File: config.mk
export PLATFORM = ihp-sg13g2
export DESIGN_NAME = shift_arb_ctrl
export DESIGN_NICKNAME = d
export VERILOG_FILES = /design/src/rtl/shift_arb_ctrl_pkg.sv /design/src/rtl/rr_arb2.sv /design/src/rtl/shift_arb_ctrl.sv
export SDC_FILE = /design/constraint.sdc
export NUM_CORES = 1
export LEC_CHECK = 0
export BUFFER_PORTS_ARGS = -buffer_cell sg13g2_buf_4
export CAP_MARGIN = 20
export CELL_PAD_IN_SITES_DETAIL_PLACEMENT = 0
export CELL_PAD_IN_SITES_GLOBAL_PLACEMENT = 1
export CORE_UTILIZATION = 48
export DETAILED_ROUTE_END_ITERATION = 16
export GPL_ROUTABILITY_DRIVEN = 0
export PLACE_DENSITY = 0.85
export SLEW_MARGIN = 0
export SYNTH_ARGS = -nofsm -noshare
export SYNTH_HDL_FRONTEND = slang
export SYNTH_SLANG_ARGS = --single-unit
File: constraint.sdc
create_clock -name clk -period 1.9 [get_ports clk]
set_input_delay 0.19 -clock clk [delete_from_list [all_inputs] [get_ports clk]]
set_output_delay 0.19 -clock clk [all_outputs]
set_load 0.05 [all_outputs]
File: src/rtl/shift_arb_ctrl_pkg.sv
`default_nettype none
// ============================================================================
// Module      : shift_arb_ctrl_pkg
// Description : Shared FSM state encoding, counter type and default sizing
//               for the shift_arb_ctrl serial transfer controller.
// Revision    : 1.0 - initial release
// ============================================================================
package shift_arb_ctrl_pkg;

    // FSM state encoding (explicit 2-bit width)
    typedef logic [1:0] state_t;
    localparam state_t c_S_IDLE  = 2'd0;
    localparam state_t c_S_SHIFT = 2'd1;
    localparam state_t c_S_DONE  = 2'd2;
    localparam state_t c_S_GAP   = 2'd3;

    // Default frame length and inter-frame idle gap
    localparam int c_WIDTH_DEFAULT = 8;
    localparam int c_GAP_DEFAULT   = 1;

    // Shared bit/gap counter; 6 bits covers WIDTH up to 32 and GAP up to 15
    localparam int c_CNT_W = 6;
    typedef logic [c_CNT_W-1:0] cnt_t;

endpackage
`default_nettype wire

File: src/rtl/rr_arb2.sv
`default_nettype none
// ============================================================================
// Module      : rr_arb2
// Description : Two-requester round-robin arbiter. Grant is combinational and
//               one-hot; the priority pointer advances on the update strobe
//               so the requester just served loses the next tie.
// Revision    : 1.0 - initial release
// ============================================================================
module rr_arb2 (
    input  logic clk,
    input  logic rst,      // asynchronous, active-low
    input  logic req0,
    input  logic req1,
    input  logic update,
    output logic gnt0,
    output logic gnt1
);

    // 1 = requester 1 wins a tie, 0 = requester 0 wins a tie
    logic r_prio1;

    // One-hot grant: lone requester wins, ties broken by the pointer
    always_comb begin
        gnt0 = req0 & (~req1 | ~r_prio1);
        gnt1 = req1 & (~req0 | r_prio1);
    end

    // Pointer moves to favour the requester that was not just granted
    always_ff @(posedge clk or negedge rst) begin
        if (!rst) begin
            r_prio1 <= 1'b0;
        end else if (update) begin
            r_prio1 <= gnt0;
        end
    end

endmodule
`default_nettype wire

File: src/rtl/shift_arb_ctrl.sv
`default_nettype none
// ============================================================================
// Module      : shift_arb_ctrl
// Description : Arbitrates two parallel-word requesters onto one serial link.
//               The granted word is shifted out MSB first while the serial
//               input is captured, followed by a one-cycle DONE and an
//               optional idle gap. All outputs come straight from flops.
// Revision    : 1.0 - initial release
// ============================================================================
module shift_arb_ctrl
    import shift_arb_ctrl_pkg::*;
#(
    parameter int WIDTH = c_WIDTH_DEFAULT,
    parameter int GAP   = c_GAP_DEFAULT
) (
    input  logic             clk,
    input  logic             rst,      // asynchronous, active-low
    input  logic             req0,
    input  logic             req1,
    input  logic [WIDTH-1:0] data0,
    input  logic [WIDTH-1:0] data1,
    output logic             gnt0,
    output logic             gnt1,
    output logic             so,
    output logic             sen,
    input  logic             si,
    output logic [WIDTH-1:0] rx_data,
    output logic             done0,
    output logic             done1,
    output logic             busy
);

    localparam cnt_t c_LAST_BIT = cnt_t'(WIDTH - 1);
    localparam cnt_t c_LAST_GAP = cnt_t'(GAP - 1);

    state_t           r_state;
    state_t           w_state_nxt;
    cnt_t             r_cnt;
    logic [WIDTH-1:0] r_tx;
    logic [WIDTH-2:0] r_rx;
    logic [WIDTH-1:0] w_rx_shift;
    logic [WIDTH-1:0] r_rx_data;
    logic             r_owner;
    logic             r_gnt0;
    logic             r_gnt1;
    logic             r_sen;
    logic             r_done0;
    logic             r_done1;
    logic             r_busy;
    logic             w_arb_upd;
    logic             w_arb_g0;
    logic             w_arb_g1;

    rr_arb2 u_arb (
        .clk    (clk),
        .rst    (rst),
        .req0   (req0),
        .req1   (req1),
        .update (w_arb_upd),
        .gnt0   (w_arb_g0),
        .gnt1   (w_arb_g1)
    );

    // Receive word including the bit arriving on this edge; the top bit of
    // the previous shift value falls off, so r_rx only keeps WIDTH-1 bits.
    assign w_rx_shift = {r_rx, si};

    // State register
    always_ff @(posedge clk or negedge rst) begin
        if (!rst) begin
            r_state <= c_S_IDLE;
        end else begin
            r_state <= w_state_nxt;
        end
    end

    // Next-state logic; requests are only looked at while idle
    always_comb begin
        w_state_nxt = r_state;
        w_arb_upd   = 1'b0;
        case (r_state)
            c_S_IDLE: begin
                if (req0 | req1) begin
                    w_state_nxt = c_S_SHIFT;
                    w_arb_upd   = 1'b1;
                end
            end
            c_S_SHIFT: begin
                if (r_cnt == c_LAST_BIT) begin
                    w_state_nxt = c_S_DONE;
                end
            end
            c_S_DONE: begin
                w_state_nxt = (GAP == 0) ? c_S_IDLE : c_S_GAP;
            end
            c_S_GAP: begin
                if (r_cnt == c_LAST_GAP) begin
                    w_state_nxt = c_S_IDLE;
                end
            end
            default: begin
                w_state_nxt = c_S_IDLE;
            end
        endcase
    end

    // Datapath and registered outputs. tx is zero-filled as it shifts, so
    // its MSB is already 0 whenever no frame is on the wire and can drive so
    // directly.
    always_ff @(posedge clk or negedge rst) begin
        if (!rst) begin
            r_cnt     <= '0;
            r_tx      <= '0;
            r_rx      <= '0;
            r_rx_data <= '0;
            r_owner   <= 1'b0;
            r_gnt0    <= 1'b0;
            r_gnt1    <= 1'b0;
            r_sen     <= 1'b0;
            r_done0   <= 1'b0;
            r_done1   <= 1'b0;
            r_busy    <= 1'b0;
        end else begin
            r_gnt0  <= 1'b0;
            r_gnt1  <= 1'b0;
            r_done0 <= 1'b0;
            r_done1 <= 1'b0;
            r_busy  <= (w_state_nxt != c_S_IDLE);
            case (r_state)
                c_S_IDLE: begin
                    if (w_arb_upd) begin
                        r_tx    <= w_arb_g1 ? data1 : data0;
                        r_owner <= w_arb_g1;
                        r_gnt0  <= w_arb_g0;
                        r_gnt1  <= w_arb_g1;
                        r_sen   <= 1'b1;
                        r_cnt   <= '0;
                    end
                end
                c_S_SHIFT: begin
                    r_tx <= {r_tx[WIDTH-2:0], 1'b0};
                    r_rx <= w_rx_shift[WIDTH-2:0];
                    if (r_cnt == c_LAST_BIT) begin
                        r_sen     <= 1'b0;
                        r_rx_data <= w_rx_shift;
                        r_done0   <= ~r_owner;
                        r_done1   <= r_owner;
                        r_cnt     <= '0;
                    end else begin
                        r_cnt <= r_cnt + cnt_t'(1);
                    end
                end
                c_S_DONE: begin
                    r_cnt <= '0;
                end
                c_S_GAP: begin
                    r_cnt <= r_cnt + cnt_t'(1);
                end
                default: begin
                    r_cnt <= '0;
                end
            endcase
        end
    end

    assign gnt0    = r_gnt0;
    assign gnt1    = r_gnt1;
    assign so      = r_tx[WIDTH-1];
    assign sen     = r_sen;
    assign rx_data = r_rx_data;
    assign done0   = r_done0;
    assign done1   = r_done1;
    assign busy    = r_busy;

endmodule
`default_nettype wire

==> results.py, run 1 <==
metrics = {
    "timing": {
        "drv_fanout": 0,
        "fin_crit_ns": 1.256,
        "worst_slew_pin_slew_ns": 0.5221,
        "clock-skew-final_ns": 0.003800,
        "holdWs_ns": 0.1550,
        "fin_ws_ns": 0.6439,
        "tns_ns": 0,
        "drv_slew": 0,
        "clock.fmax_mhz": 796.1,
        "setup_viol": 0,
        "final-hold-violation-count": 0,
        "rsz0062_at_grt": "no",
        "max_slew_margin": 0.7918,
        "min_period_over_period": 0.6611,
    },
    "finish": {
        "area_growth_syn_to_layout_pct": 21.17,
        "nets": 225,
        "multiInputGateArea_sq_mm": 0.001096,
        "diodes": 0,
        "fill_cells": 306,
        "seq_area_sq_mm": 0.001911,
        "layout-drive-gt1-share": 0.2414,
        "stdcell_count": 203,
    },
    "worst_setup_path": {
        "cp-end-kind": "flip-flop",
        "worst_setup_path_start_kind": "flip-flop",
        "r2r_cells": 5,
        "r2r_start": "r_cnt[4]",
        "r2r-end": "rx_data[7]",
        "slowest_delay_ns": 0.24,
        "cp_cell_sequence": "nor3_2 -> nand4_1 -> or3_2 -> buf_1 -> mux2_2",
        "critical_path_buf_inv_count": 1,
        "reg2reg_setup_slack_ns": 0.64,
        "crit_slowest_cell": "or3_2",
        "crit_required_ns": 2.00,
        "crit_path_max_fanout": 8,
        "critPathKind": "flip-flop to flip-flop",
        "cp.arrival_ns": 1.36,
        "crit_family": "simple AND/OR/NAND/NOR gates",
    },
    "pwr": {
        "internal_power_uw": 2187,
        "p_comb_frac": 0.311,
        "clkPwrFrac": 0.115,
        "swShare": 0.2759,
        "worst_ir_drop_vdd_mv": 6.311,
        "p_switching_uw": 833.4,
        "leakage_uw": 0.1657,
        "power_density_mw_per_mm2": 797.0,
        "total_power_uw": 3021,
        "pwr-share-seq": 0.574,
    },
    "clocking": {
        "cts_tree": "done",
        "cts_hold_buf": 0,
        "cts-buffers-inserted": 9,
        "cts_sinks": 39,
        "cts_buffer_depth": 2,
        "h-tree-depth": 3,
        "path_clk_slew_ns": 0.04,
        "cts_setup_buffers": 0,
        "clkLatencyLatePin_ns": 0.22,
        "cts_resized": 0,
        "clockRootBuffer": "buf_4",
    },
    "grt": {
        "track_usage": 0.05833,
        "grt-ovfl-total": 0,
        "grt_pass1_vias": 1385,
        "grt_antenna_before_repair": 0,
        "grt_pass1_wl_microns": 8661,
        "grt_max_degree": 9,
    },
    "synthesis": {
        "syn_inst": 151,
        "synth_commonest_cells": "dfrbpq_1, mux2_1, o21ai_1",
        "syn_area_per_cell_sq_um": 20.72,
        "synth_area_sq_mm": 0.003128,
        "synth_warnings": 1,
        "synth_cell_types": 30,
        "synth_seq_cells": 39,
        "yosys.area.top_type": "dfrbpq_1",
        "synth_top_area_frac": 0.6109,
        "synth_area_leaders": "dfrbpq_1, mux2_1, o21ai_1",
        "yosys.cell_count.top_type": "dfrbpq_1",
        "syn_nets": 172,
        "ys_seq_area_frac": 0.6109,
        "ys.flop_type": "dfrbpq_1",
    },
    "drt": {
        "initialDrtViolationCount": 105,
        "finalWirelength_microns": 5115,
        "drcViolationCount": 0,
        "wl_per_cell_microns": 25.20,
        "via_per_inst": 6.108,
        "ant_nets": 0,
        "first_pass_iters": 4,
        "num_vias": 1240,
    },
    "hold_path": {
        "hold_path_end": "gnt0",
        "holdPathStages": 3,
        "hp-class": "primary input to flip-flop",
        "hold_start": "req0",
    },
    "floorplanning": {
        "start_util": 0.5162,
        "die_w_microns": 115.7,
        "ios": 36,
        "die_area_sq_mm": 0.01339,
        "nWellTaps": 0,
        "fp.dieH_microns": 115.7,
        "rows": 20,
        "core_sq_mm": 0.006060,
    },
    "placement": {
        "dp.cells": 193,
        "dp_hpwl_microns": 4098,
        "io_buffers": 35,
        "post-place-ws_ns": 0.6476,
    },
    "job": {
        "maxCapViolCount": 0,
    },
    "status": {
        "status": "complete, no violations",
    },
}
## power by group through the flow
| stage | registers, uW | logic [uW] | clock network [uW] |
|---|---|---|---|
| CTS | 1740 | 953 | 355 |
| finish | 1730 | 941 | 348 |
| floorplan | 1900 | 497 | 0 |
| global route | 1770 | 1030 | 386 |
| global placement | 1740 | 932 | 0 |
| detailed placement | 1750 | 948 | 0 |
## per-layer routing
metal,global-route usage,wire length (microns),vias up
Metal1,-,-,670
Metal2,0.1474,2637,553
Metal3,0.09290,2408,17
Metal4,0,70,0
Metal5,0,0,-
## worst max-delay path by stage
stage             start    endpoint  slack, ns  depth (start not counted)
2_1_floorplan  r_cnt[4]  rx_data[1]       0.89                          5
3_3_place_gp   r_cnt[4]  rx_data[7]       0.71                          5
3_5_place_dp   r_cnt[4]  rx_data[7]       0.65                          5
4_1_cts        r_cnt[4]  rx_data[7]       0.64                          5
5_1_grt        r_cnt[4]  rx_data[0]       0.50                          5
6_report       r_cnt[4]  rx_data[7]       0.64                          5
## sequential cells by signal (all words and copies together) (netlist names)
signal and count:
r_tx 8, rx_data 8, r_rx 7, r_cnt 6
r_state 2, busy 1, done0 1, done1 1
gnt0 1, gnt1 1, r_owner 1, sen 1
u_arb.r_prio1 1
## cells by family after synthesis
family / Yosys count / synth area share
DFF: 39 / 0.6109
muxes: 15 / 0.08818
AOI/OAI and AO/OA: 34 / 0.1095
xor gates and xnor gates: 4 / 0.01856
buffers and inverters: 14 / 0.03887
and+or+nand+nor: 45 / 0.1340
## stage by stage
stage          instance area [sq um]    util
6_report                        3790  0.6254
5_1_grt                         3790  0.6254
4_1_cts                         3790  0.6254
3_5_place_dp                    3654  0.6030
3_3_place_gp                    3654  0.6030
2_1_floorplan                   3128       -
## cell usage in the layout (no fill, tap or decap)
cell / synthesis / layout
a21o_1: 3 / 3
a21oi_1: 7 / 7
a221oi_1: 1 / 1
a22oi_1: 10 / 10
and2_1: 2 / 2
and3_1: 7 / 7
and4_1: 1 / 1
buf_1: 3 / 14
buf_4: 2 / 44
dfrbpq_1: 39 / 39
inv_1: 7 / 8
mux2_1: 13 / 13
mux2_2: 2 / 2
nand2_1: 12 / 12
nand2b_1: 1 / 1
nand3_1: 3 / 3
nand4_1: 1 / 1
nor2_1: 9 / 9
nor2_2: 1 / 1
nor2b_1: 1 / 1
nor3_1: 3 / 3
nor3_2: 1 / 1
nor4_1: 1 / 1
o21ai_1: 13 / 13
or2_1: 1 / 1
or3_2: 1 / 1
xnor2_1: 2 / 2
xor2_1: 2 / 2
## worst register-to-register path, stage by stage (launching register included)
cell and delay (ns):
dfrbpq_1 0.21, nor3_2 0.12, nand4_1 0.20, or3_2 0.24, buf_1 0.18, mux2_2 0.18
## cell type report
| class | count | share of cell area |
|---|---|---|
| Timing Repair Buffer | 49 | 0.1608 |
| Multi-Input combinational cell | 98 | 0.2891 |
| Sequential cell | 39 | 0.5041 |
| Clock inverter | 1 | 0.001436 |
| Clock buffer | 9 | 0.03447 |
| Inverter | 7 | 0.01005 |
(Power assumes the default switching activity.)
==> inputs of run 2 (changes only) <==
--- a/config.mk
+++ b/config.mk
@@ -9,10 +9,10 @@
 export CAP_MARGIN = 20
 export CELL_PAD_IN_SITES_DETAIL_PLACEMENT = 0
 export CELL_PAD_IN_SITES_GLOBAL_PLACEMENT = 1
-export CORE_UTILIZATION = 48
+export CORE_UTILIZATION = 40
 export DETAILED_ROUTE_END_ITERATION = 16
 export GPL_ROUTABILITY_DRIVEN = 0
-export PLACE_DENSITY = 0.85
+export PLACE_DENSITY = 0.75
 export SLEW_MARGIN = 0
 export SYNTH_ARGS = -nofsm -noshare
 export SYNTH_HDL_FRONTEND = slang
==> constraint.sdc (replaced) <==
create_clock -name clk -period 1 [get_ports clk]
set_input_delay 0.1 -clock clk [delete_from_list [all_inputs] [get_ports clk]]
set_output_delay 0.1 -clock clk [all_outputs]
set_load 0.05 [all_outputs]
==> run 2 against run 1 <==
Effect of this change: the run now ends with negative setup slack unresolved; global-route usage shrank 0.72 points; cell count grew 8.9%; critical path depth is the same; clock power grew 91%; register-to-register slack lost 0.64 ns; flip-flop and latch count is the same; maximum frequency grew 26%; total power grew 96%; critical path type unchanged; largest power group unchanged; highest routed layer unchanged.
==> results.py, run 2 (same netlist as run 1, synthesis figures left out) <==
metrics = {
    "status": {
        "status": "finished, violations left",
        "violations": "negative setup slack",
    },
    "finish": {
        "mostFrequentLayoutCells": "buf_4, dfrbpq_1, buf_1",
        "seq_area_sq_mm": 0.001912,
        "multiInputGateArea_sq_mm": 0.001103,
        "mostFrequentLayoutCell": "buf_4",
        "area_growth_syn_to_layout_pct": 27.09,
        "final_cell_area_sq_mm": 0.003975,
        "nets": 243,
        "fill_cells": 416,
        "layout-drive-gt1-share": 0.2624,
        "diodes": 0,
    },
    "hold_path": {
        "hold_start": "req0",
        "holdPathStages": 3,
        "hp-class": "primary input to flip-flop",
        "hold_path_end": "gnt0",
    },
    "pwr": {
        "clkPwrFrac": 0.112,
        "p_comb_frac": 0.335,
        "leakage_uw": 0.2576,
        "power_density_mw_per_mm2": 1488,
        "swShare": 0.2743,
        "worst_ir_drop_vdd_mv": 9.695,
        "internal_power_uw": 4293,
        "p_switching_uw": 1623,
        "pwr-share-seq": 0.553,
    },
    "clocking": {
        "h-tree-depth": 3,
        "cts_buffer_depth": 2,
        "clkLatencyLatePin_ns": 0.22,
        "clockRootBuffer": "buf_4",
        "path_clk_slew_ns": 0.04,
        "cts_sinks": 39,
        "cts-buffers-inserted": 9,
        "cts_tree": "done",
    },
    "placement": {
        "io_buffers": 35,
        "dpl_cell_area_sq_mm": 0.003790,
        "dp_hpwl_microns": 4143,
    },
    "drt": {
        "ant_nets": 0,
        "num_vias": 1284,
        "first_pass_iters": 4,
        "finalWirelength_microns": 5230,
        "drcViolationCount": 0,
        "initialDrtViolationCount": 46,
        "wl_per_cell_microns": 23.67,
        "via_per_inst": 5.810,
    },
    "grt": {
        "grt_busiest_layer": "Metal2",
        "grt_pass1_wl_microns": 8654,
        "track_usage": 0.05117,
        "metal3_usage": 0.08058,
        "grt_max_degree": 9,
        "use_metal4": 0,
        "grt_antenna_before_repair": 0,
        "grt-ovfl-total": 0,
        "grt_pass1_vias": 1384,
        "metal2_usage": 0.1305,
    },
    "timing": {
        "min_period_over_period": 1.000,
        "rsz0062_at_grt": "yes",
        "final-hold-violation-count": 0,
        "fin_ws_ns": -0.00004619,
        "clock-skew-final_ns": 0.005396,
        "drv_slew": 0,
        "worst_slew_pin_slew_ns": 0.2489,
        "clock.fmax_mhz": 1000,
        "fin_crit_ns": 1.000,
        "drv_fanout": 0,
        "setup_viol": 1,
        "max_slew_margin": 0.9007,
        "holdWs_ns": 0.06250,
    },
    "worst_setup_path": {
        "r2r-end": "rx_data[0]",
        "r2r_cells": 5,
        "cp.arrival_ns": 1.10,
        "worst_setup_path_start_kind": "flip-flop",
        "cp_cell_sequence": "nor3_2 -> nand4_1 -> or3_2 -> buf_8 -> mux2_2",
        "crit_required_ns": 1.10,
        "r2r_start": "r_cnt[4]",
        "crit_path_max_fanout": 8,
        "cp-end-kind": "flip-flop",
        "reg2reg_setup_slack_ns": -0.00005,
        "slowest_delay_ns": 0.21,
        "critPathKind": "flip-flop to flip-flop",
        "crit_slowest_cell": "or3_2",
    },
    "floorplanning": {
        "nWellTaps": 0,
        "rows": 23,
        "fp.dieH_microns": 123.4,
        "core_sq_mm": 0.007637,
        "start_util": 0.4096,
        "ios": 36,
        "die_area_sq_mm": 0.01524,
        "die_w_microns": 123.4,
    },
    "job": {
        "maxCapViolCount": 0,
    },
}
## run 2: cell types whose count changed in the layout (fill, tap and decap cells not counted), sizes merged
cell | before | now
buf | 58 | 76
## run 2: repair_timing
action	4_1_cts	5_1_grt
pin swaps	0	3
setup buffers	5	1
gates cloned	0	0
hold buffers	0	0
endpoints found under the setup margin	9	13
gates resized for setup	1	4
## run 2: worst max path at each step
stage | endpoint | from | slack (ns)
floorplan | rx_data[1] | r_cnt[4] | 0.02
global placement | rx_data[0] | r_cnt[4] | 0.03
detailed placement | rx_data[0] | r_cnt[4] | -0.01
CTS | rx_data[0] | r_cnt[4] | -0.004
global route | rx_data[0] | r_cnt[4] | -0.07
finish | rx_data[0] | r_cnt[4] | -0.00005
## run 2: layout make-up
cell class                 count  share of cell area
sequential                    39              0.4811
timing repair buffer          67              0.1976
inverter                       7            0.009585
clock buffer                   9             0.03286
clock inverter                 1            0.001369
multi-input combinational     98              0.2775
## run 2: worst max-delay path: cells and delay by family, from the launching register on
| family | cells | cell delay (ns) |
|---|---|---|
| buffers and inverters | 1 | 0.10 |
| flip-flops | 1 | 0.19 |
| multiplexers | 1 | 0.14 |
| AND/OR/NAND/NOR | 3 | 0.46 |
## run 2: per-layer routing
layer	vias up	wire, microns
Metal1	709	-
Metal2	557	2804
Metal3	18	2350
Metal4	0	76
Metal5	-	0
## run 2: power groups by stage
| stage | Clock [uW] | Sequential (uW) | Combinational (uW) |
|---|---|---|---|
| 6_report | 663 | 3270 | 1980 |
| 5_1_grt | 737 | 3330 | 2170 |
| 4_1_cts | 687 | 3280 | 2010 |
| 3_5_place_dp | 0 | 3310 | 1960 |
| 3_3_place_gp | 0 | 3290 | 1920 |
| 2_1_floorplan | 0 | 3610 | 944 |
## run 2: per-stage QoR
stage / worst slack [ns] / instances / utilization / setup TNS, ns / total power [uW]
final: -0.00004619 / 221 / 0.5206 / -0.00004619 / 5916
after global routing: -0.07341 / 221 / 0.5206 / -0.5750 / 6239
after CTS: -0.004382 / 222 / 0.5201 / -0.006607 / 5972
after detailed placement: -0.01190 / 207 / 0.4963 / -0.01600 / 5262
after global placement: 0.02680 / 207 / 0.4963 / 0 / 5207
after floorplan: 0.01517 / 151 / - / 0 / 4551
==> inputs of run 3 (changes only) <==
--- a/config.mk
+++ b/config.mk
@@ -5,14 +5,15 @@
 export SDC_FILE = /design/constraint.sdc
 export NUM_CORES = 1
 export LEC_CHECK = 0
+export ABC_AREA = 1
 export BUFFER_PORTS_ARGS = -buffer_cell sg13g2_buf_4
 export CAP_MARGIN = 20
 export CELL_PAD_IN_SITES_DETAIL_PLACEMENT = 0
 export CELL_PAD_IN_SITES_GLOBAL_PLACEMENT = 1
-export CORE_UTILIZATION = 40
+export CORE_UTILIZATION = 39
 export DETAILED_ROUTE_END_ITERATION = 16
 export GPL_ROUTABILITY_DRIVEN = 0
-export PLACE_DENSITY = 0.75
+export PLACE_DENSITY = 0.76
 export SLEW_MARGIN = 0
 export SYNTH_ARGS = -nofsm -noshare
 export SYNTH_HDL_FRONTEND = slang
==> run 3 against run 2 <==
Effect of this change: area after synthesis is 0.12% lower; critical endpoint is now sen; via count grew 6.4%; non-clock buffer count shrank 6; synthesized cell count is 21% higher; routed wire length is 0.34% higher; the flow now finishes without violations; sequential share of layout area hardly changed; clock skew fell by 0.0039 ns.
==> results.py, run 3 <==
metrics = {
    "pwr": {
        "swShare": 0.1362,
        "leakage_uw": 0.2587,
        "clkPwrFrac": 0.230,
        "pwr-share-seq": 0.730,
        "worst_ir_drop_vdd_mv": 6.621,
        "p_comb_frac": 0.040,
        "power_density_mw_per_mm2": 722.3,
        "p_switching_uw": 391.7,
        "internal_power_uw": 2485,
    },
    "drt": {
        "via_per_inst": 5.464,
        "first_pass_iters": 4,
        "routed-wl-metal3_microns": 2527,
        "wl_metal4_microns": 31,
        "wl_metal2_microns": 2689,
        "drcViolationCount": 0,
        "initialDrtViolationCount": 69,
        "ant_nets": 0,
        "wl_per_cell_microns": 20.99,
        "num_vias": 1366,
        "finalWirelength_microns": 5248,
    },
    "floorplanning": {
        "core_sq_mm": 0.007720,
        "rows": 23,
        "fp.dieH_microns": 124.5,
        "die_w_microns": 124.5,
        "start_util": 0.4047,
        "nWellTaps": 0,
        "ios": 36,
        "die_area_sq_mm": 0.01550,
    },
    "placement": {
        "io_buffers": 35,
        "dpl_cell_area_sq_mm": 0.003770,
        "dp_hpwl_microns": 4069,
        "dp.cells": 236,
    },
    "grt": {
        "grt_antenna_before_repair": 0,
        "grt_max_degree": 9,
        "grt_pass1_wl_microns": 8697,
        "track_usage": 0.05083,
        "grt-ovfl-total": 0,
        "grt_pass1_vias": 1481,
    },
    "synthesis": {
        "syn_nets": 204,
        "synth_cell_types": 21,
        "synth_area_leaders": "dfrbpq_1, o21ai_1, nand2_1",
        "syn_inst": 183,
        "synth_seq_cells": 39,
        "synth_warnings": 1,
        "ys.flop_type": "dfrbpq_1",
        "syn_area_per_cell_sq_um": 17.07,
        "yosys.area.top_type": "dfrbpq_1",
        "synth_commonest_cells": "dfrbpq_1, nand2_1, o21ai_1",
        "synth_area_sq_mm": 0.003124,
        "yosys.cell_count.top_type": "dfrbpq_1",
        "ys_seq_area_frac": 0.6116,
        "synth_top_area_frac": 0.6116,
    },
    "clocking": {
        "clockRootBuffer": "buf_4",
        "cts-buffers-inserted": 9,
        "clkLatencyLatePin_ns": 0.22,
        "h-tree-depth": 3,
        "cts_tree": "done",
        "path_clk_slew_ns": 0.04,
        "cts_buffer_depth": 2,
        "cts_sinks": 39,
    },
    "timing": {
        "max_slew_margin": 0.9124,
        "holdWs_ns": 0.03460,
        "worst_slew_pin_slew_ns": 0.2196,
        "drv_slew": 0,
        "final-hold-violation-count": 0,
        "min_period_over_period": 0.9463,
        "fin_crit_ns": 0.9463,
        "drv_fanout": 0,
        "clock-skew-final_ns": 0.001545,
        "rsz0062_at_grt": "yes",
        "setup_viol": 0,
        "clock.fmax_mhz": 1057,
    },
    "hold_path": {
        "hp-class": "primary input to flip-flop",
    },
    "worst_setup_path": {
        "crit_required_ns": 1.11,
        "crit_path_max_fanout": 6,
        "cp-end-kind": "flip-flop",
        "critPathKind": "flip-flop to flip-flop",
        "cp.arrival_ns": 1.06,
        "worst_setup_path_start_kind": "flip-flop",
    },
    "finish": {
        "mostFrequentLayoutCell": "buf_4",
        "area_growth_syn_to_layout_pct": 27.47,
        "nets": 272,
        "final_cell_area_sq_mm": 0.003983,
        "stdcell_count": 250,
        "layout-drive-gt1-share": 0.2960,
        "mostFrequentLayoutCells": "buf_4, dfrbpq_1, nand2_1",
        "diodes": 0,
    },
    "job": {
        "maxCapViolCount": 0,
    },
    "status": {
        "status": "complete, no violations",
    },
}
==> run 3: path summary, 6_finish.rpt <==
check,from,endpoint,slack [ns],cells past startpoint
min reg2reg,r_owner,done0,0.26,1
max reg2reg,r_cnt[1],sen,0.05,7
max in group asynchronous,rst,r_rx[4],0.59,3
min,si,rx_data[0],0.03,3
max,r_cnt[1],sen,0.05,7
min in group asynchronous,rst,r_tx[5],0.09,1
==> run 3: timing repair <==
item / in CTS / in global routing
setup buffers: 0 / 4
hold buffers: 0 / 0
gates resized for setup: 0 / 12
setup endpoints to repair: 0 / 19
==> run 3: layout make-up <==
type,count,area [sq um]
fill,442,3738
clock inverter,1,5.443
inverter,23,132.5
multi-input combinational,117,1052
clock buffer,9,130.6
timing repair buffer,61,745.7
sequential,39,1916
==> run 3: critical path, cell delays in order, from the launching register on <==
cell and delay [ns]:
dfrbpq_2 0.20, nand2_2 0.08, nor2_2 0.08, nand2_2 0.07, nor2_2 0.16, buf_1 0.12
inv_2 0.04, a21o_1 0.10
==> run 3: cells by family (layout without fill, tap and decap cells) <==
logic type / after synthesis / in the layout / synth area share
flip-flops: 39 / 39 / 0.6116
AO/OA/AOI/OAI: 47 / 47 / 0.1468
buffers and inverters: 27 / 94 / 0.05808
AND/OR/NAND/NOR: 70 / 70 / 0.1835
==> run 3: through the flow <==
stage	util	setup TNS (ns)	total power, uW	worst slack (ns)
global placement	0.4884	0	2237	0.03960
floorplan	-	0	2155	0.1236
finish	0.5159	0	2877	0.05375
global route	0.5159	-0.01353	2975	-0.01256
CTS	0.5060	0	2894	0.02099
detailed placement	0.4884	0	2239	0.04068
==> run 3: routing by layer <==
| metal | share of wire | GRT usage | vias to the layer above |
|---|---|---|---|
| Metal5 | 0 | 0 | - |
| Metal4 | 0.0059 | 0 | 0 |
| Metal3 | 0.48 | 0.08478 | 10 |
| Metal2 | 0.51 | 0.1232 | 591 |
| Metal1 | - | - | 765 |
==> run 3: power groups by stage <==
stage | logic (uW) | clock network (uW) | registers, uW
after global routing | 126 | 751 | 2100
after floorplan | 28.6 | 0 | 2130
after detailed placement | 116 | 0 | 2120
final | 115 | 662 | 2100
after global placement | 114 | 0 | 2120
after CTS | 117 | 678 | 2100
